Note: the PDK is modified. The flow below ran on ASAP7 with modified .lib files, in which the cells' delays, pin capacitances and power were randomly rescaled. The results are therefore not those of the original ASAP7. The other PDK files (.lef, .gds, wire RC) are unchanged.

## src/rtl/gpio_controller_pkg.sv

```systemverilog
// gpio_controller_pkg
// Shared constants for the memory-mapped GPIO peripheral: the decoder
// window it answers in, the word-offset codes decoded from AddrIn[3:2],
// the bit split of the IN_REG read word, and a helper that packs it.
package gpio_controller_pkg;

    // Address window served by the decoder's GPIO chip-select channel.
    localparam logic [31:0] GPIO_BASE  = 32'h1001_0024;
    localparam logic [31:0] GPIO_LIMIT = 32'h1001_002B;

    // Word offsets within the window (AddrIn[3:2]).
    typedef enum logic [1:0] {
        OFF_NONE_0 = 2'b00,
        OFF_IN     = 2'b01,
        OFF_OUT    = 2'b10,
        OFF_NONE_3 = 2'b11
    } gpio_off_e;

    // IN_REG field split: debounced levels low, change flags high.
    localparam int DEB_LSB = 0;
    localparam int DEB_MSB = 15;
    localparam int FLG_LSB = 16;
    localparam int FLG_MSB = 31;

    // Build the IN_REG read word from zero-extended flags and levels.
    function automatic logic [31:0] pack_in_reg(input logic [15:0] flags,
                                                input logic [15:0] deb);
        logic [31:0] word;
        word = 32'd0;
        word[FLG_MSB:FLG_LSB] = flags;
        word[DEB_MSB:DEB_LSB] = deb;
        return word;
    endfunction

endpackage

```

## src/rtl/gpio_controller_debounce.sv

```systemverilog
// gpio_debounce
// Input conditioning for the GPIO pins: two-flop synchroniser, a free
// running prescaler that produces one sample tick every DEBOUNCE_CYCLES
// clocks, and a per-bit debouncer that accepts a new level only when two
// consecutive ticks observe it.
// Ports:
//   clk, rst      clock, asynchronous active-high reset
//   pins_i        raw asynchronous pin levels
//   debounced_o   filtered pin levels
//   changed_o     per-bit pulse, high in the cycle whose edge changes debounced_o
module gpio_debounce
    import gpio_controller_pkg::*;
#(
    parameter int WIDTH           = 16,
    parameter int DEBOUNCE_CYCLES = 4
) (
    input  logic             clk,
    input  logic             rst,
    input  logic [WIDTH-1:0] pins_i,
    output logic [WIDTH-1:0] debounced_o,
    output logic [WIDTH-1:0] changed_o
);

    localparam int CW = (DEBOUNCE_CYCLES > 2) ? $clog2(DEBOUNCE_CYCLES) : 1;
    localparam logic [CW-1:0] CNT_LAST = CW'(DEBOUNCE_CYCLES - 1);
    localparam logic [CW-1:0] CNT_ONE  = CW'(1);

    logic [WIDTH-1:0] sync1_q, sync2_q, sample_q, sample_d, deb_q, deb_d;
    logic [CW-1:0]    cnt_q, cnt_d;
    logic             tick_s;
    logic [WIDTH-1:0] agree_s;

    // Prescaler, sample capture and debounce next-state.
    always_comb begin
        tick_s   = (cnt_q == CNT_LAST);
        agree_s  = ~(sync2_q ^ sample_q);
        cnt_d    = cnt_q;
        sample_d = sample_q;
        deb_d    = deb_q;
        if (tick_s) begin
            cnt_d    = {CW{1'b0}};
            sample_d = sync2_q;
            // Only bits whose level matched at the previous tick may move.
            deb_d    = (deb_q & ~agree_s) | (sync2_q & agree_s);
        end else begin
            cnt_d    = cnt_q + CNT_ONE;
        end
    end

    // Synchroniser, prescaler, sample and debounced state registers.
    always_ff @(posedge clk or posedge rst) begin
        if (rst) begin
            sync1_q  <= {WIDTH{1'b0}};
            sync2_q  <= {WIDTH{1'b0}};
            sample_q <= {WIDTH{1'b0}};
            deb_q    <= {WIDTH{1'b0}};
            cnt_q    <= {CW{1'b0}};
        end else begin
            sync1_q  <= pins_i;
            sync2_q  <= sync1_q;
            sample_q <= sample_d;
            deb_q    <= deb_d;
            cnt_q    <= cnt_d;
        end
    end

    assign debounced_o = deb_q;
    // Combinational so the flag sets on the same edge the level changes.
    assign changed_o   = deb_d ^ deb_q;

endmodule

```

## src/rtl/gpio_controller.sv

```systemverilog
// gpio_controller
// Memory-mapped GPIO peripheral behind the decoder's GPIO chip select.
// IN_REG  (offset 01, read-only): {change_flags, debounced}, read with
//          MemRead and without MemWrite clears the flags.
// OUT_REG (offset 10, read/write): drives gpio_out.
// Ports:
//   clk, rst            clock, asynchronous active-high reset
//   Select              GPIO chip select from the decoder
//   MemRead, MemWrite   bus strobes
//   AddrIn              address, only [3:2] decoded
//   DataIn              write data
//   DataOut             combinational read data, 0 when not selected
//   gpio_in             asynchronous board inputs
//   gpio_out            registered board outputs
module gpio_controller
    import gpio_controller_pkg::*;
#(
    parameter int          WIDTH           = 16,
    parameter int          DEBOUNCE_CYCLES = 4,
    parameter logic [15:0] OUT_RESET       = 16'h0000
) (
    input  logic             clk,
    input  logic             rst,
    input  logic             Select,
    input  logic             MemRead,
    input  logic             MemWrite,
    input  logic [31:0]      AddrIn,
    input  logic [31:0]      DataIn,
    output logic [31:0]      DataOut,
    input  logic [WIDTH-1:0] gpio_in,
    output logic [WIDTH-1:0] gpio_out
);

    gpio_off_e        offset_s;
    logic             rd_clear_s, wr_en_s;
    logic [WIDTH-1:0] debounced_s, changed_s;
    logic [WIDTH-1:0] flags_q, flags_d, out_q, out_d;
    logic [15:0]      deb_ext_s, flg_ext_s, out_ext_s;
    logic             unused_s;

    gpio_debounce #(
        .WIDTH           (WIDTH),
        .DEBOUNCE_CYCLES (DEBOUNCE_CYCLES)
    ) u_debounce (
        .clk         (clk),
        .rst         (rst),
        .pins_i      (gpio_in),
        .debounced_o (debounced_s),
        .changed_o   (changed_s)
    );

    assign offset_s   = gpio_off_e'(AddrIn[3:2]);
    // A combined read+write is treated as a write only.
    assign rd_clear_s = Select & MemRead & ~MemWrite & (offset_s == OFF_IN);
    assign wr_en_s    = Select & MemWrite & (offset_s == OFF_OUT);
    assign unused_s   = ^{AddrIn[31:4], AddrIn[1:0], DataIn[31:WIDTH]};

    // Flag and output-register next-state; a set beats a clear per bit.
    always_comb begin
        flags_d = flags_q;
        out_d   = out_q;
        if (rd_clear_s) begin
            flags_d = changed_s;
        end else begin
            flags_d = flags_q | changed_s;
        end
        if (wr_en_s) begin
            out_d = DataIn[WIDTH-1:0];
        end else begin
            out_d = out_q;
        end
    end

    // Flag and output registers.
    always_ff @(posedge clk or posedge rst) begin
        if (rst) begin
            flags_q <= {WIDTH{1'b0}};
            out_q   <= OUT_RESET[WIDTH-1:0];
        end else begin
            flags_q <= flags_d;
            out_q   <= out_d;
        end
    end

    // Zero-extend narrow fields and mux the read word.
    always_comb begin
        deb_ext_s = 16'd0;
        flg_ext_s = 16'd0;
        out_ext_s = 16'd0;
        deb_ext_s[WIDTH-1:0] = debounced_s;
        flg_ext_s[WIDTH-1:0] = flags_q;
        out_ext_s[WIDTH-1:0] = out_q;
        DataOut = 32'd0;
        if (Select) begin
            case (offset_s)
                OFF_IN:  DataOut = pack_in_reg(flg_ext_s, deb_ext_s);
                OFF_OUT: DataOut = {16'd0, out_ext_s};
                default: DataOut = 32'd0;
            endcase
        end else begin
            DataOut = 32'd0;
        end
    end

    assign gpio_out = out_q;

endmodule

```

## config.mk

```make
export PLATFORM = asap7
export DESIGN_NAME = gpio_controller
export DESIGN_NICKNAME = d
export VERILOG_FILES = /design/src/rtl/gpio_controller_pkg.sv /design/src/rtl/gpio_controller_debounce.sv /design/src/rtl/gpio_controller.sv
export SDC_FILE = /design/constraint.sdc
export NUM_CORES = 1
export LEC_CHECK = 0
export ABC_AREA = 1
export BUFFER_PORTS_ARGS = -buffer_cell BUFx3_ASAP7_75t_R
export CELL_PAD_IN_SITES_DETAIL_PLACEMENT = 0
export CELL_PAD_IN_SITES_GLOBAL_PLACEMENT = 2
export CORE_UTILIZATION = 36
export CORNER = TC
export CTS_CLUSTER_DIAMETER = 5
export CTS_CLUSTER_SIZE = 28
export DETAILED_ROUTE_END_ITERATION = 8
export PLACE_DENSITY_LB_ADDON = 0.1
export SETUP_SLACK_MARGIN = 20.0
export SYNTH_ARGS = -nofsm -noshare
export SYNTH_HDL_FRONTEND = slang
export SYNTH_SLANG_ARGS = --single-unit
export TC_NLDM_LIB_FILES = /design/modified/asap7sc7p5t_AO_RVT_TT_nldm_211120.lib /design/modified/asap7sc7p5t_INVBUF_RVT_TT_nldm_220122.lib /design/modified/asap7sc7p5t_OA_RVT_TT_nldm_211120.lib /design/modified/asap7sc7p5t_SIMPLE_RVT_TT_nldm_211120.lib /design/modified/asap7sc7p5t_SEQ_RVT_TT_nldm_220123.lib
```

## constraint.sdc

```tcl
# times in ps, capacitances in fF
create_clock -name clk -period 660 [get_ports clk]
set_input_delay 99 -clock clk [delete_from_list [all_inputs] [get_ports clk]]
set_output_delay 99 -clock clk [all_outputs]
set_load 5 [all_outputs]
```

## asap7_excerpts/config.mk

```make
# Some lines of asap7/config.mk
# The design's config.mk overrides what is set with ?=.
export DONT_USE_CELLS          = *x1p*_ASAP7* *xp*_ASAP7*
export DONT_USE_CELLS          += SDF* ICG*
export IO_PLACER_H             ?= M4
export IO_PLACER_V             ?= M5
export PLACE_DENSITY ?= 0.60
export MIN_ROUTING_LAYER       ?= M2
export MIN_CLK_ROUTING_LAYER   ?= M4
export MAX_ROUTING_LAYER       ?= M7
```

## asap7_excerpts/tech.lef

```lef
# Some lines of asap7/lef/asap7_tech_1x_201209.lef
LAYER M1
  TYPE ROUTING ;
  DIRECTION VERTICAL ;
  PITCH 0.036 ;
  WIDTH 0.018 ;
END M1
LAYER M2
  TYPE ROUTING ;
  DIRECTION HORIZONTAL ;
  WIDTH 0.018 ;
  PITCH 0.045 0.036 ;
END M2
LAYER M3
  TYPE ROUTING ;
  DIRECTION VERTICAL ;
  PITCH 0.036 ;
  WIDTH 0.018 ;
END M3
LAYER M4
  TYPE ROUTING ;
  DIRECTION HORIZONTAL ;
  PITCH 0.048 ;
  WIDTH 0.024 ;
END M4
LAYER M5
  TYPE ROUTING ;
  DIRECTION VERTICAL ;
  PITCH 0.048 ;
  WIDTH 0.024 ;
END M5
LAYER M6
  TYPE ROUTING ;
  DIRECTION HORIZONTAL ;
  PITCH 0.064 ;
  WIDTH 0.032 ;
END M6
LAYER M7
  TYPE ROUTING ;
  DIRECTION VERTICAL ;
  PITCH 0.064 ;
  WIDTH 0.032 ;
  TYPE ROUTING ;
  DIRECTION VERTICAL ;
END M7
# Some lines of asap7/lef/asap7sc7p5t_28_R_1x_220121a.lef
SITE asap7sc7p5t
  CLASS CORE ;
  SIZE 0.054 BY 0.270 ;
END asap7sc7p5t
```

## asap7_excerpts/setRC.tcl

```tcl
# Some lines of asap7/setRC.tcl
# Resistance in kohm and capacitance in fF, per um of wire. Final timing uses extracted values instead.
set_layer_rc -layer M2 -resistance 4.62311E-02 -capacitance 1.84542E-01
set_layer_rc -layer M3 -resistance 3.63251E-02 -capacitance 1.53955E-01
set_layer_rc -layer M4 -resistance 2.03083E-02 -capacitance 1.89434E-01
set_layer_rc -layer M5 -resistance 1.93005E-02 -capacitance 1.71593E-01
set_layer_rc -layer M6 -resistance 1.18619E-02 -capacitance 1.76146E-01
set_layer_rc -layer M7 -resistance 1.25311E-02 -capacitance 1.47030E-01
set_wire_rc -signal -resistance 3.23151E-02 -capacitance 1.73323E-01
set_wire_rc -clock -resistance 5.13971E-02 -capacitance 1.44549E-01
```

## asap7_excerpts/modified/cells.lib

```liberty
/* Modified .lib (not the original ASAP7 values) */
/* An excerpt, not the whole library; the values are the modified ones that the flow read. It holds,
   for a selection of cell families, the type with the most instances after synthesis (run 1). Some
   cells of the worst setup path after synthesis (run 1) are included. Delay tables are given for
   some arcs of that path, cut to the rows and columns near its slews and loads. The other tables
   are samples, cut to their first index points. All files have the units and conditions of the
   first. Other cells, attributes and tables are omitted. */
/* /design/modified/asap7sc7p5t_AO_RVT_TT_nldm_211120.lib (modified) */
library (asap7sc7p5t_AO_RVT_TT_nldm_211120) {
  delay_model : table_lookup;
  capacitive_load_unit (1,ff);
  leakage_power_unit : "1pW";
  time_unit : "1ps";
  voltage_unit : "1V";
  nom_voltage : 0.7;
  lu_table_template (delay_template_7x7_x1) {
    variable_1 : input_net_transition;
    variable_2 : total_output_net_capacitance;
  }
  power_lut_template (power_template_7x7_x1) {
    variable_1 : input_transition_time;
    variable_2 : total_output_net_capacitance;
  }
  cell (AO21x1_ASAP7_75t_R) {
    area : 0.08748;
    leakage_power () {
      value : 165.013;
    }
    pin (Y) {
      direction : output;
      function : "(A1 * A2) + (B)";
      timing () {
        related_pin : "A1";
        timing_sense : positive_unate;
        timing_type : combinational;
        cell_rise (delay_template_7x7_x1) {
          index_1 ("5, 10, 20");
          index_2 ("0.72, 1.44, 2.88");
          values ( \
            "18.8479, 22.5473, 29.2694", \
            "20.1003, 23.7979, 30.5138", \
            "22.4008, 26.1023, 32.8319" \
          );
        }
      }
      internal_power () {
        related_pin : "B";
        when : "(!A1 * !A2)";
        rise_power (power_template_7x7_x1) {
          index_1 ("5, 10, 20");
          index_2 ("0.72, 1.44");
          values ( \
            "0.12634, 0.131408", \
            "0.12114, 0.125921", \
            "0.116045, 0.120075" \
          );
        }
      }
    }
    pin (A1) {
      direction : input;
      capacitance : 0.622748;
    }
    pin (A2) {
      direction : input;
      capacitance : 0.638422;
    }
    pin (B) {
      direction : input;
      capacitance : 0.639225;
    }
  }
}
/* /design/modified/asap7sc7p5t_INVBUF_RVT_TT_nldm_220122.lib (modified) */
library (asap7sc7p5t_INVBUF_RVT_TT_nldm_211120) {
  lu_table_template (delay_template_7x7_x1) {
    variable_1 : input_net_transition;
    variable_2 : total_output_net_capacitance;
  }
  power_lut_template (power_template_7x7_x1) {
    variable_1 : input_transition_time;
    variable_2 : total_output_net_capacitance;
  }
  cell (BUFx2_ASAP7_75t_R) {
    area : 0.0729;
    leakage_power () {
      value : 206.003;
    }
    pin (Y) {
      direction : output;
      function : "A";
      timing () {
        related_pin : "A";
        timing_sense : positive_unate;
        timing_type : combinational;
        cell_rise (delay_template_7x7_x1) {
          index_1 ("10, 20, 40");
          index_2 ("2.88, 5.76");
          values ( \
            "24.0012, 30.6514", \
            "27.5562, 34.0579", \
            "33.5232, 40.0927" \
          );
        }
      }
    }
    pin (A) {
      direction : input;
      capacitance : 0.507565;
    }
  }
  cell (INVx1_ASAP7_75t_R) {
    area : 0.04374;
    leakage_power () {
      value : 54.7399;
    }
    pin (Y) {
      direction : output;
      function : "!A";
      internal_power () {
        related_pin : "A";
        rise_power (power_template_7x7_x1) {
          index_1 ("5, 10");
          index_2 ("0.72, 1.44");
          values ( \
            "0.115497, 0.118519", \
            "0.110425, 0.113276" \
          );
        }
      }
    }
    pin (A) {
      direction : input;
      capacitance : 0.830704;
    }
  }
  cell (INVx2_ASAP7_75t_R) {
    area : 0.05832;
    pin (Y) {
      direction : output;
      function : "!A";
      timing () {
        related_pin : "A";
        timing_sense : negative_unate;
        timing_type : combinational;
        cell_rise (delay_template_7x7_x1) {
          index_1 ("5, 10, 20");
          index_2 ("1.44, 2.88");
          values ( \
            "10.1298, 14.687", \
            "12.9158, 17.4523", \
            "17.2703, 23.118" \
          );
        }
      }
    }
    pin (A) {
      direction : input;
      capacitance : 1.59837;
    }
  }
}
/* /design/modified/asap7sc7p5t_OA_RVT_TT_nldm_211120.lib (modified) */
library (asap7sc7p5t_OA_RVT_TT_nldm_211120) {
  lu_table_template (delay_template_7x7_x1) {
    variable_1 : input_net_transition;
    variable_2 : total_output_net_capacitance;
  }
  cell (OAI21x1_ASAP7_75t_R) {
    area : 0.11664;
    leakage_power () {
      value : 149.891;
    }
    pin (Y) {
      direction : output;
      function : "(!A1 * !A2) + (!B)";
      timing () {
        related_pin : "A1";
        timing_sense : negative_unate;
        timing_type : combinational;
        cell_rise (delay_template_7x7_x1) {
          index_1 ("5, 10, 20");
          index_2 ("0.72, 1.44");
          values ( \
            "11.8813, 15.1586", \
            "13.6259, 16.936", \
            "17.2445, 20.7264" \
          );
        }
      }
    }
    pin (A1) {
      direction : input;
      capacitance : 1.22364;
    }
    pin (A2) {
      direction : input;
      capacitance : 1.04775;
    }
    pin (B) {
      direction : input;
      capacitance : 1.37576;
    }
  }
}
/* /design/modified/asap7sc7p5t_SIMPLE_RVT_TT_nldm_211120.lib (modified) */
library (asap7sc7p5t_SIMPLE_RVT_TT_nldm_211120) {
  lu_table_template (delay_template_7x7_x1) {
    variable_1 : input_net_transition;
    variable_2 : total_output_net_capacitance;
  }
  cell (AND2x2_ASAP7_75t_R) {
    area : 0.08748;
    leakage_power () {
      value : 149.786;
    }
    pin (Y) {
      direction : output;
      function : "(A * B)";
      timing () {
        related_pin : "B";
        timing_sense : positive_unate;
        timing_type : combinational;
        cell_rise (delay_template_7x7_x1) {
          index_1 ("20, 40");
          index_2 ("2.88, 5.76");
          values ( \
            "40.3966, 49.5787", \
            "47.9638, 57.2516" \
          );
        }
      }
    }
    pin (A) {
      direction : input;
      capacitance : 0.449493;
    }
    pin (B) {
      direction : input;
      capacitance : 0.489479;
    }
  }
  cell (AND3x1_ASAP7_75t_R) {
    area : 0.08748;
    pin (Y) {
      direction : output;
      function : "(A * B * C)";
      timing () {
        related_pin : "A";
        timing_sense : positive_unate;
        timing_type : combinational;
        cell_rise (delay_template_7x7_x1) {
          index_1 ("10, 20");
          index_2 ("1.44, 2.88");
          values ( \
            "39.4619, 48.7976", \
            "43.4857, 52.9133" \
          );
        }
      }
    }
    pin (A) {
      direction : input;
      capacitance : 0.548472;
    }
    pin (B) {
      direction : input;
      capacitance : 0.514304;
    }
    pin (C) {
      direction : input;
      capacitance : 0.51363;
    }
  }
  cell (MAJx2_ASAP7_75t_R) {
    area : 0.13122;
    leakage_power () {
      value : 373.618;
    }
    pin (Y) {
      direction : output;
      function : "(A * B) + (A * C) + (B * C)";
      timing () {
        related_pin : "A";
        timing_sense : positive_unate;
        timing_type : combinational;
        cell_rise (delay_template_7x7_x1) {
          index_1 ("5, 10, 20");
          index_2 ("1.44, 2.88, 5.76");
          values ( \
            "24.8594, 29.2706, 36.7606", \
            "26.5516, 30.9541, 38.4436", \
            "30.2623, 34.6476, 42.1362" \
          );
        }
      }
    }
    pin (A) {
      direction : input;
      capacitance : 0.699213;
    }
    pin (B) {
      direction : input;
      capacitance : 1.31942;
    }
    pin (C) {
      direction : input;
      capacitance : 1.12204;
    }
  }
  cell (NAND2x1_ASAP7_75t_R) {
    area : 0.08748;
    leakage_power () {
      value : 187.033;
    }
    pin (Y) {
      direction : output;
      function : "(!A) + (!B)";
      timing () {
        related_pin : "A";
        timing_sense : negative_unate;
        timing_type : combinational;
        cell_rise (delay_template_7x7_x1) {
          index_1 ("5, 10");
          index_2 ("0.72, 1.44");
          values ( \
            "12.4525, 16.0096", \
            "14.511, 18.1848" \
          );
        }
      }
    }
    pin (A) {
      direction : input;
      capacitance : 1.24763;
    }
    pin (B) {
      direction : input;
      capacitance : 1.24782;
    }
  }
  cell (NOR2x1_ASAP7_75t_R) {
    area : 0.08748;
    leakage_power () {
      value : 98.4754;
    }
    pin (Y) {
      direction : output;
      function : "(!A * !B)";
      timing () {
        related_pin : "A";
        timing_sense : negative_unate;
        timing_type : combinational;
        cell_rise (delay_template_7x7_x1) {
          index_1 ("5, 10, 20");
          index_2 ("0.72, 1.44");
          values ( \
            "9.59102, 12.4904", \
            "11.1448, 14.0671", \
            "13.6119, 16.8636" \
          );
        }
      }
    }
    pin (A) {
      direction : input;
      capacitance : 1.00136;
    }
    pin (B) {
      direction : input;
      capacitance : 1.01718;
    }
  }
  cell (OR3x1_ASAP7_75t_R) {
    area : 0.08748;
    leakage_power () {
      value : 128.422;
    }
    pin (Y) {
      direction : output;
      function : "(A) + (B) + (C)";
      timing () {
        related_pin : "A";
        timing_sense : positive_unate;
        timing_type : combinational;
        cell_rise (delay_template_7x7_x1) {
          index_1 ("5, 10");
          index_2 ("0.72, 1.44");
          values ( \
            "24.3476, 29.9479", \
            "27.4141, 33.0039" \
          );
        }
      }
    }
    pin (A) {
      direction : input;
      capacitance : 0.786707;
    }
    pin (B) {
      direction : input;
      capacitance : 0.735572;
    }
    pin (C) {
      direction : input;
      capacitance : 0.735953;
    }
  }
  cell (TIEHIx1_ASAP7_75t_R) {
    area : 0.04374;
    leakage_power () {
      value : 1.87642;
    }
    pin (H) {
      direction : output;
      function : "1";
    }
  }
  cell (XOR2x2_ASAP7_75t_R) {
    area : 0.16038;
    leakage_power () {
      value : 490.555;
    }
    pin (Y) {
      direction : output;
      function : "(A * !B) + (!A * B)";
      timing () {
        related_pin : "A";
        timing_sense : positive_unate;
        timing_type : combinational;
        when : "!B";
        cell_rise (delay_template_7x7_x1) {
          index_1 ("5, 10");
          index_2 ("1.44, 2.88, 5.76");
          values ( \
            "22.3974, 26.1959, 32.7059", \
            "23.5703, 27.3662, 33.8761" \
          );
        }
      }
    }
    pin (A) {
      direction : input;
      capacitance : 0.884004;
    }
    pin (B) {
      direction : input;
      capacitance : 0.93315;
    }
  }
}
/* /design/modified/asap7sc7p5t_SEQ_RVT_TT_nldm_220123.lib (modified) */
library (asap7sc7p5t_SEQ_RVT_TT_nldm_220123) {
  lu_table_template (delay_template_7x7) {
    variable_1 : input_net_transition;
    variable_2 : total_output_net_capacitance;
  }
  power_lut_template (passive_power_template_7x1) {
    variable_1 : input_transition_time;
  }
  cell (DFFASRHQNx1_ASAP7_75t_R) {
    area : 0.37908;
    leakage_power () {
      value : 424.176;
    }
    pin (QN) {
      direction : output;
      function : "IQN";
      timing () {
        related_pin : "CLK";
        timing_sense : non_unate;
        timing_type : rising_edge;
        cell_rise (delay_template_7x7) {
          index_1 ("5, 10, 20");
          index_2 ("0.72, 1.44, 2.88");
          values ( \
            "80.519, 88.662, 102.053", \
            "83.2268, 91.3671, 104.767", \
            "88.4948, 96.6622, 110.047" \
          );
        }
      }
    }
    pin (CLK) {
      direction : input;
      capacitance : 0.50456;
      internal_power () {
        when : "(!D * !RESETN * !SETN * !QN)";
        rise_power (passive_power_template_7x1) {
          index_1 ("5, 10");
          values ( \
            "0.299056, 0.295801" \
          );
        }
      }
    }
    pin (D) {
      direction : input;
      capacitance : 0.61223;
    }
    pin (RESETN) {
      direction : input;
      capacitance : 0.806371;
    }
    pin (SETN) {
      direction : input;
      capacitance : 1.1766;
    }
    ff (IQN,IQNN) {
      clear : "!SETN";
      clocked_on : "CLK";
      next_state : "!D";
      preset : "!RESETN";
    }
  }
}
```

Results with the modified .lib:
# Cells and area after synthesis (run 1), for the excerpt's cell types
# synth_cell_usage
lib_cell,n,area_um2
DFFASRHQNx1,98,37.150
INVx1,87,3.805
AO21x1,50,4.374
NOR2x1,33,2.887
AND2x2,24,2.100
NAND2x1,21,1.837
OAI21x1,17,1.983
BUFx2,8,0.583
MAJx2,3,0.394
INVx2,2,0.117
XOR2x2,1,0.160
AND3x1,1,0.087
OR3x1,1,0.087
TIEHIx1,1,0.044
types not in the excerpt (12),78,11.008
total,425,66.616

# Worst setup path after synthesis (run 1), arc by arc
# OpenSTA, ideal clock, no wires.
# synth_path_start
path_type,input -> output
port_arrival_ps,99.0
# synth_arcs
lib_cell,pins,edge_in_out,in_slew_ps,fanout,output_load_fF,cell_delay_ps
INVx2,A -> Y,fall -> rise,0.0,3,2.48,10.7
AND3x1,A -> Y,rise -> rise,18.3,5,2.41,49.1
BUFx2,A -> Y,rise -> rise,39.4,10,4.89,37.9
AND2x2,B -> Y,rise -> rise,27.8,1,5.00,50.2
# synth_capture
arrival_time_ps,246.9
required_ps,561.0
path_slack_ps,314.1

Results with the modified .lib:
==> results of run 1 <==
## worst register-to-register path, delay by kind of cell (launching register included)
family          cells  stage delay (ps)
simple gates        3              166
compound gates      1               27
flops               1              129
buf+inv             1               82
## kinds of logic after synthesis
family | after synthesis
other | 1
XOR/XNOR | 1
AND/OR/NAND/NOR | 89
adder cells (fa/ha/maj) | 3
flip-flops | 98
buffers and inverters | 105
AO/OA/AOI/OAI | 128
## layer usage
metal	vias to the layer above	track usage, %
M1	1611	-
M2	2392	14.1
M3	179	13.1
M4	59	2.22
M5	0	2.64
M6	0	0
M7	-	0
## where the power goes
part / leakage [nW] / internal (W) / switching [W]
Sequential: 26.3 / 0.000181 / 0.0000136
Clock: 3.05 / 0.0000491 / 0.0000630
Combinational: 45.5 / 0.0000460 / 0.0000528
Total: 74.8 / 0.000276 / 0.000129
## cell type report
cell class | count | area [um^2] | area share [%]
Multi-Input combinational cell | 221 | 24.1 | 29.4
Clock inverter | 4 | 0.248 | 0.302
Tie cell | 98 | 4.29 | 5.22
Clock buffer | 12 | 1.47 | 1.79
Sequential cell | 98 | 37.1 | 45.3
Tap cell | 100 | 2.92 | 3.55
Inverter | 89 | 3.97 | 4.83
Timing Repair Buffer | 90 | 7.93 | 9.66
## registers in the layout (all words and copies together), names as in the netlist
name,cells
u_debounce.sync2_q,16
u_debounce.cnt_q,2
flags_q,16
u_debounce.debounced_o,16
u_debounce.sample_q,16
u_debounce.sync1_q,16
gpio_out,16
## through the flow
step	hold slack [ps]	setup WS (ps)	instance area (um^2)
floorplan	80.0	125	70.9
global placement	80.8	188	80.4
detailed placement	81.7	187	80.4
CTS	5.23	187	82.1
global route	0.427	176	82.1
finish	9.30	192	82.1
## worst max-delay path by stage
stage,slack (ps),to,startpoint
floorplan,125,flags_q[0]$_DFF_PP0_,rst
global placement,188,DataOut[19],AddrIn[3]
detailed placement,187,DataOut[19],AddrIn[3]
CTS,187,DataOut[19],AddrIn[3]
global route,176,DataOut[19],AddrIn[3]
finish,192,DataOut[19],AddrIn[3]
## layout by cell type, fill, tap and decap left out, types with 15 or more instances in the layout
cell type / Yosys / final
DFFASRHQNx1: 98 / 98
TIEHIx1: 1 / 98
BUFx3: 5 / 89
INVx1: 87 / 86
AO21x1: 50 / 50
NOR2x1: 33 / 33
AND2x2: 24 / 24
NAND2x1: 21 / 21
OAI21x1: 17 / 17
AO22x1: 16 / 16
AOI21x1: 15 / 15
==> results.sh, run 1 <==
export IMPL_status="completed"
export IMPL_grt_pass1_vias=4012
export IMPL_hpwl_um=866
export IMPL_yosys_top_cells_count="DFFASRHQNx1 (98), INVx1 (87), AO21x1 (50)"
export IMPL_crit_type="input pin to output port"
export IMPL_yosys_area_share_simple_pct=12.6
export IMPL_ys_flop_type="DFFASRHQNx1"
export IMPL_critPathTopFamily="simple AND/OR/NAND/NOR gates"
export IMPL_fmaxAchievable_ghz=2.14
export IMPL_postCtsSetupRepairBufs=0
export IMPL_rr_worst_depth=5
export IMPL_syn_area_um2=66.6
export IMPL_synthAdderAreaFrac_pct=0.591
export IMPL_synthDistinctLibCells=26
export IMPL_critPathMaxFanout=18
export IMPL_dr_pass1_iters=3
export IMPL_synth_top_area_share_pct=55.8
export IMPL_drt_wl_total_mm=1.27
export IMPL_insertion_delay_ps=72
export IMPL_synth_seq_cells=98
export IMPL_worstMarginPinSlew_ps=193
export IMPL_num_vias=4241
export IMPL_timing_rr_start="u_debounce.cnt_q[0]$_DFF_PP0_"
export IMPL_rrSetupSlack_ps=231
export IMPL_fin_cells=712
export IMPL_whs_path_depth=1
export IMPL_skew_ps=4.63
export IMPL_synth_comb_area_leader="compound AO/OA/AOI/OAI gates"
export IMPL_nFillCells=972
export IMPL_dp_cells=696
export IMPL_drive_gt1_share_pct=27.8
export IMPL_cts_root_buffer="BUFx4"
export IMPL_cts_buffer_depth=2
export IMPL_critPathMostFrequentCell="BUFx3"
export IMPL_ant_nets=0
export IMPL_total_power_w=0.000406
export IMPL_antenna_cells=0
export IMPL_ys_seq_area_share_pct=55.8
export IMPL_irDropWorstVdd_v=0.00124
export IMPL_drt_iter0_markers=101
export IMPL_avgViaCountPerCell=5.96
export IMPL_pwr_density_cell_mw_per_mm2=4940
export IMPL_numClockSinks=98
export IMPL_die_x_um=15.6
export IMPL_synth_top_area_cell="DFFASRHQNx1"
export IMPL_grt_ovfl_total=0
export IMPL_drv_cap=0
export IMPL_final_max_slew_viol_count=0
export IMPL_syn_inst=425
export IMPL_synth_area_per_cell_um2=0.157
export IMPL_worst_path_max_delay_cell="AND3x1"
export IMPL_hold_buffers=0
export IMPL_finalSetupViolations=0
export IMPL_start_util_pct=36.4
export IMPL_gp_congestion=0.540
export IMPL_synthArstFlopShare_pct=100
export IMPL_placementRows=50
export IMPL_p_leak_nw=74.8
export IMPL_max_stage_delay_ps=100
export IMPL_tns_ps=0
export IMPL_cts_tree="done"
export IMPL_hp_start="gpio_in[10]"
export IMPL_cp_required_ps=561
export IMPL_synth_most_common_cell="DFFASRHQNx1"
export IMPL_drc_errors=0
export IMPL_hold_viol_final=0
export IMPL_dr_wl_m3_um=625
export IMPL_start_kind="input pin"
export IMPL_grt_start_max_net_pins=59
export IMPL_cts_buffers=9
export IMPL_endpoint_kind="output port"
export IMPL_period_minus_slack_ps=468
export IMPL_cts_resized=0
export IMPL_grt_pass1_wl_mm=2.02
export IMPL_area_growth_pct=23.2
export IMPL_synthXorXnorAreaFrac_pct=0.241
export IMPL_htree_levels=3
export IMPL_clkTransAtPathRegs_ps=34
export IMPL_nets=692
export IMPL_hold_class="input pin to flip-flop"
export IMPL_die_area_um2=243
export IMPL_routed_top_layer="M5"
export IMPL_wl_m2_um=500
export IMPL_whs_endpoint="u_debounce.sync1_q[10]$_DFF_PP0_"
export IMPL_m4_wirelength_um=92
export IMPL_cp_depth=6
export IMPL_track_usage_pct=6.54
export IMPL_path_cells="BUFx3, INVx2, AND3x1, BUFx3, AND2x2, BUFx3"
export IMPL_die_height_um=15.6
export IMPL_core_area_um2=183
export IMPL_wire_per_inst_um=1.79
export IMPL_rsz0062_at_grt="no"
export IMPL_portBuffers=86
export IMPL_period_share_pct=70.9
export IMPL_ios=133
export IMPL_post_route_util_pct=44.9
export IMPL_cp_arrival_ps=369
export IMPL_ys_top_cells_by_area="DFFASRHQNx1 (56%), AO21x1 (6.6%), INVx1 (5.7%)"
export IMPL_relSlewSlack_pct=39.8
export IMPL_synth_compound_area_share_pct=22.7
export IMPL_r2r_end="u_debounce.debounced_o[7]$_DFF_PP0_"
export IMPL_yosys_warnings=1
export IMPL_crit_buf_inv=4
Power figures use the tool's default switching activity.
==> inputs of run 2 (changes only) <==
--- a/config.mk
+++ b/config.mk
@@ -5,7 +5,7 @@
 export SDC_FILE = /design/constraint.sdc
 export NUM_CORES = 1
 export LEC_CHECK = 0
-export ABC_AREA = 1
+export ABC_AREA = 0
 export BUFFER_PORTS_ARGS = -buffer_cell BUFx3_ASAP7_75t_R
 export CELL_PAD_IN_SITES_DETAIL_PLACEMENT = 0
 export CELL_PAD_IN_SITES_GLOBAL_PLACEMENT = 2
==> constraint.sdc (replaced) <==
# times in ps, capacitances in fF
create_clock -name clk -period 440 [get_ports clk]
set_input_delay 66 -clock clk [delete_from_list [all_inputs] [get_ports clk]]
set_output_delay 66 -clock clk [all_outputs]
set_load 5 [all_outputs]
Results with the modified .lib:
==> run 2 against run 1 <==
Hold slack better by 2.8 ps. Wire length down 6.8%. Area after synthesis down 4.7%. Combinational power up 42%. Total power up 51%. Register-to-register slack worse by 150 ps. Non-clock buffer count up 54. Sequential power up 61%. Critical path depth unchanged. Highest routed layer unchanged.
==> results.sh, run 2 <==
export IMPL_clkTransAtPathRegs_ps=31
export IMPL_rsz0062_at_grt="no"
export IMPL_die_height_um=15.3
export IMPL_drc_errors=0
export IMPL_rr_worst_depth=3
export IMPL_grt_ovfl_total=0
export IMPL_wire_per_inst_um=1.66
export IMPL_drt_wl_total_mm=1.19
export IMPL_tns_ps=0
export IMPL_ys_flop_type="DFFASRHQNx1"
export IMPL_globalRoutem3Util_pct=12.5
export IMPL_p_leak_nw=81.2
export IMPL_finish_instance_area_um2=82.5
export IMPL_period_minus_slack_ps=368
export IMPL_synth_area_per_cell_um2=0.166
export IMPL_cp_depth=6
export IMPL_ys_top_cells_by_area="DFFASRHQNx1 (59%), OAI22x1 (7.8%), OA21x2 (7.2%)"
export IMPL_hold_class="input pin to async pin"
export IMPL_relSlewSlack_pct=37.8
export IMPL_cts_buffer_depth=2
export IMPL_synthDistinctLibCells=21
export IMPL_nets=699
export IMPL_detailed_place_area_um2=77.3
export IMPL_critPathMostFrequentCell="BUFx3"
export IMPL_yosys_top_cells_count="DFFASRHQNx1 (98), INVx1 (51), OA21x2 (45)"
export IMPL_cp_arrival_ps=302
export IMPL_synth_most_common_cell="DFFASRHQNx1"
export IMPL_worstMarginPinSlew_ps=199
export IMPL_start_kind="input pin"
export IMPL_irDropWorstVdd_v=0.00180
export IMPL_skew_ps=4.82
export IMPL_synth_seq_cells=98
export IMPL_numClockSinks=98
export IMPL_use_m4_pct=1.96
export IMPL_ys_seq_area_share_pct=58.5
export IMPL_core_area_um2=171
export IMPL_finalSetupViolations=0
export IMPL_synthArstFlopShare_pct=100
export IMPL_cts_buffers=9
export IMPL_syn_inst=383
export IMPL_die_area_um2=233
export IMPL_final_max_slew_viol_count=0
export IMPL_crit_buf_inv=4
export IMPL_cp_startpoint="Select"
export IMPL_dr_pass1_iters=3
export IMPL_layout_common_cells="DFFASRHQNx1 (98), TIEHIx1 (98), BUFx3 (93)"
export IMPL_post_route_util_pct=48.1
export IMPL_ant_nets=0
export IMPL_pwr_density_cell_mw_per_mm2=7410
export IMPL_gp_congestion=0.523
export IMPL_grt_busiest_layer="M2"
export IMPL_cts_root_buffer="BUFx4"
export IMPL_max_stage_delay_ps=66
export IMPL_cts_tree="done"
export IMPL_ios=133
export IMPL_use_m2_pct=15.0
export IMPL_timing_rr_start="u_debounce.cnt_q[0]$_DFF_PP0_"
export IMPL_portBuffers=86
export IMPL_die_x_um=15.3
export IMPL_path_cells="BUFx3, INVx2, OR3x1, BUFx3, OAI22x1, BUFx3"
export IMPL_crit_path_end="DataOut[8]"
export IMPL_hold_viol_final=0
export IMPL_period_share_pct=83.6
export IMPL_fmaxAchievable_ghz=2.72
export IMPL_start_util_pct=37.0
export IMPL_num_vias=4193
export IMPL_drive_gt1_share_pct=36.7
export IMPL_cp_required_ps=374
export IMPL_avgViaCountPerCell=5.86
export IMPL_rrSetupSlack_ps=85
export IMPL_r2r_end="u_debounce.debounced_o[3]$_DFF_PP0_"
export IMPL_track_usage_pct=6.51
export IMPL_hpwl_um=818
export IMPL_crit_type="input pin to output port"
export IMPL_syn_area_um2=63.5
export IMPL_status="completed"
export IMPL_antenna_cells=0
export IMPL_htree_levels=3
export IMPL_insertion_delay_ps=72
export IMPL_placementRows=48
export IMPL_grt_pass1_vias=3914
export IMPL_yosys_warnings=1
export IMPL_grt_pass1_wl_mm=1.90
export IMPL_drt_iter0_markers=83
export IMPL_worst_path_max_delay_cell="BUFx3"
export IMPL_area_growth_pct=29.9
export IMPL_synth_top_area_share_pct=58.5
export IMPL_critPathMaxFanout=32
export IMPL_synth_top_area_cell="DFFASRHQNx1"
export IMPL_critPathTopFamily="buffers and inverters"
export IMPL_drv_cap=0
export IMPL_endpoint_kind="output port"
export IMPL_grt_start_max_net_pins=52
[run 2: cell count changes after synthesis, sizes merged, moves of 10 or more]
cell / delta
AO21: -36
INV: -36
OAI22: +34
OA21: +33
NOR2: -17
OR3: +17
AO22: -16
AND2: -10
[run 2: report_power, final]
group          internal (W)  total [W]  switching, W
registers          0.000280   0.000313     0.0000325
logic             0.0000717   0.000140     0.0000681
clock network     0.0000706   0.000158     0.0000877
[run 2: kinds of logic (layout without fill, tap and decap cells)]
| logic type | Yosys count | after routing | synth area share (%) |
|---|---|---|---|
| AOI/OAI and AO/OA | 123 | 123 | 22.5 |
| xor gates and xnor gates | 1 | 1 | 0.253 |
| buffers and inverters | 74 | 213 | 6.41 |
| DFF | 98 | 98 | 58.5 |
| other | 1 | 98 | 0.0689 |
| and+or+nand+nor | 86 | 86 | 12.3 |
[run 2: worst reg2reg max path: stages, from the launching register on]
cell	delay, ps
DFFASRHQNx1	121
NOR2x1	98
AND2x2	86
OAI22x1	19
[run 2: metal layers]
| layer | up-vias | share of wire, % | wire [um] |
|---|---|---|---|
| M2 | 2346 | 41 | 489 |
| M3 | 171 | 48 | 566 |
| M7 | - | 0 | 0 |
| M4 | 52 | 6.9 | 82 |
| M1 | 1624 | - | - |
| M6 | 0 | 0 | 0 |
| M5 | 0 | 4.0 | 47 |
[run 2: final cells by class]
type                    instances  area, um^2
inverters                      53        2.41
clock inverters                 1      0.0583
multi-input cells             210        22.2
repair buffers                144        12.0
flip-flops and latches         98        37.1
tie cells                      98        4.29
well taps                      96        2.80
clock buffers                  15        1.57
fillers                       924        89.0
[run 2: worst min path at each step]
stage                                        to  slack [ps]
6_report        u_debounce.sync2_q[9]$_DFF_PP0_          12
5_1_grt        u_debounce.sync1_q[11]$_DFF_PP0_           8
4_1_cts                 gpio_out[2]$_DFFE_PP0P_           1
3_5_place_dp    u_debounce.sync1_q[0]$_DFF_PP0_          66
3_3_place_gp   u_debounce.sync1_q[11]$_DFF_PP0_          66
2_1_floorplan   u_debounce.sync1_q[0]$_DFF_PP0_          50
[run 2: stage by stage]
stage,power (W),std cells,setup WS (ps),hold WS (ps)
2_1_floorplan,0.000412,480,115,49.7
3_3_place_gp,0.000452,650,72.5,65.9
3_5_place_dp,0.000454,650,71.3,65.9
4_1_cts,0.000615,699,71.1,1.02
5_1_grt,0.000633,715,63.8,7.58
6_report,0.000611,715,72.2,12.1
[run 2: repair_timing]
item / 4_1_cts / 5_1_grt
setup endpoints to repair: 0 / 0
setup buffers: 0 / 0
hold endpoints to repair: 18 / 16
hold buffers: 33 / 16
gates resized for setup: 0 / 0
==> inputs of run 3 (changes only) <==
==> constraint.sdc (replaced) <==
# times in ps, capacitances in fF
create_clock -name clk -period 380 [get_ports clk]
set_input_delay 57 -clock clk [delete_from_list [all_inputs] [get_ports clk]]
set_output_delay 57 -clock clk [all_outputs]
set_load 5 [all_outputs]
Results with the modified .lib:
==> run 3 against run 2 <==
Clock skew about the same. Combinational power is 19% higher. Die area unchanged. Via count increased by 1.4%. Largest power group unchanged. Largest cell class unchanged.
==> results.sh, run 3 (same netlist as run 2, synthesis figures left out) <==
export IMPL_gp_congestion=0.523
export IMPL_worstMarginPinSlew_ps=141
export IMPL_postCtsSetupRepairBufs=0
export IMPL_rrSetupSlack_ps=37
export IMPL_tns_ps=0
export IMPL_cp_startpoint="u_debounce.cnt_q[0]$_DFF_PP0_"
export IMPL_pwr_density_cell_mw_per_mm2=8250
export IMPL_start_kind="flip-flop"
export IMPL_status="completed"
export IMPL_fmaxAchievable_ghz=2.92
export IMPL_grt_start_max_net_pins=43
export IMPL_final_seq_area_um2=37.1
export IMPL_hold_viol_final=0
export IMPL_ios=133
export IMPL_irDropWorstVdd_v=0.00198
export IMPL_numClockSinks=98
export IMPL_ant_nets=0
export IMPL_track_usage_pct=6.65
export IMPL_cts_tree="done"
export IMPL_layout_common_cells="DFFASRHQNx1 (98), TIEHIx1 (98), BUFx3 (97)"
export IMPL_drt_iter0_markers=88
export IMPL_area_growth_pct=30.4
export IMPL_insertion_delay_ps=70
export IMPL_period_share_pct=90.1
export IMPL_crit_type="flip-flop to flip-flop"
export IMPL_rsz0062_at_grt="no"
export IMPL_cp_required_ps=419
export IMPL_crit_path_end="u_debounce.debounced_o[3]$_DFF_PP0_"
export IMPL_nFillCells=903
export IMPL_nets=706
export IMPL_die_height_um=15.3
export IMPL_start_util_pct=37.0
export IMPL_holdWs_ps=6.20
export IMPL_drv_cap=0
export IMPL_skew_ps=4.79
export IMPL_rr_worst_depth=4
export IMPL_grt_pass1_wl_mm=1.97
export IMPL_hold_buffers=49
export IMPL_dr_pass1_iters=3
export IMPL_hold_class="input pin to async pin"
export IMPL_timing_rr_start="u_debounce.cnt_q[0]$_DFF_PP0_"
export IMPL_antenna_cells=0
export IMPL_core_area_um2=171
export IMPL_endpoint_kind="flip-flop"
export IMPL_die_area_um2=233
export IMPL_drive_gt1_share_pct=37.0
export IMPL_die_x_um=15.3
export IMPL_drc_errors=0
export IMPL_multiInputGateArea_um2=22.2
export IMPL_cts_buffers=9
export IMPL_htree_levels=3
export IMPL_p_leak_nw=82.7
export IMPL_critPathMaxFanout=33
export IMPL_finalSetupViolations=0
export IMPL_relSlewSlack_pct=56.1
export IMPL_portBuffers=86
export IMPL_cts_root_buffer="BUFx4"
export IMPL_avgViaCountPerCell=5.92
export IMPL_num_vias=4250
export IMPL_drt_wl_total_mm=1.21
export IMPL_wire_per_inst_um=1.69
export IMPL_period_minus_slack_ps=343
export IMPL_cts_resized=0
export IMPL_cp_arrival_ps=381
export IMPL_placementRows=48
export IMPL_cts_buffer_depth=2
export IMPL_clkTransAtPathRegs_ps=29
export IMPL_final_max_slew_viol_count=0
export IMPL_grt_pass1_vias=4155
export IMPL_hpwl_um=849
export IMPL_grt_ovfl_total=0
export IMPL_r2r_end="u_debounce.debounced_o[3]$_DFF_PP0_"
-- run 3: layer usage --
metal	part of all wire, %	up-vias	wire (um)	global-route usage, %
M3	48	166	578	13.0
M1	-	1634	-	-
M4	6.3	52	77	1.86
M6	0	0	0	0
M5	4.1	0	50	2.68
M7	0	-	0	0
M2	42	2398	506	15.1
-- run 3: area by class of cell --
cell class | instances | area share (%)
clock inverters | 1 | 0.0704
tie cells | 98 | 5.18
multi-input cells | 210 | 26.8
well taps | 96 | 3.38
repair buffers | 151 | 15.4
inverters | 53 | 2.90
flip-flops and latches | 98 | 44.9
clock buffers | 11 | 1.34
-- run 3: critical path, stage by stage, from the launching register on --
cell and delay (ps):
DFFASRHQNx1 123, OR2x2 74, BUFx6f 43, OA21x2 45, OAI22x1 17
-- run 3: stage by stage --
stage | cells | instance area (um^2) | total power (W) | util [%] | worst slack [ps]
after floorplan | 480 | 67.8 | 0.000478 | - | 55.0
after global placement | 657 | 78.1 | 0.000526 | 45.5 | 52.6
after detailed placement | 657 | 78.1 | 0.000528 | 45.5 | 48.7
after CTS | 718 | 82.8 | 0.000690 | 48.3 | 38.6
after global routing | 718 | 82.8 | 0.000706 | 48.3 | 23.0
final | 718 | 82.8 | 0.000683 | 48.3 | 37.5
-- run 3: report_power, final --
part	internal, W	switching (W)
Sequential	0.000325	0.0000361
Combinational	0.0000847	0.0000812
Clock	0.0000597	0.0000968
-- run 3: worst min path at each step --
stage          startpoint                              end
2_1_floorplan  gpio_in[0]  u_debounce.sync1_q[0]$_DFF_PP0_
3_3_place_gp   gpio_in[6]  u_debounce.sync1_q[6]$_DFF_PP0_
3_5_place_dp   gpio_in[1]  u_debounce.sync1_q[1]$_DFF_PP0_
4_1_cts        gpio_in[2]  u_debounce.sync1_q[2]$_DFF_PP0_
5_1_grt        gpio_in[9]  u_debounce.sync1_q[9]$_DFF_PP0_
6_report              rst  u_debounce.sync1_q[9]$_DFF_PP0_
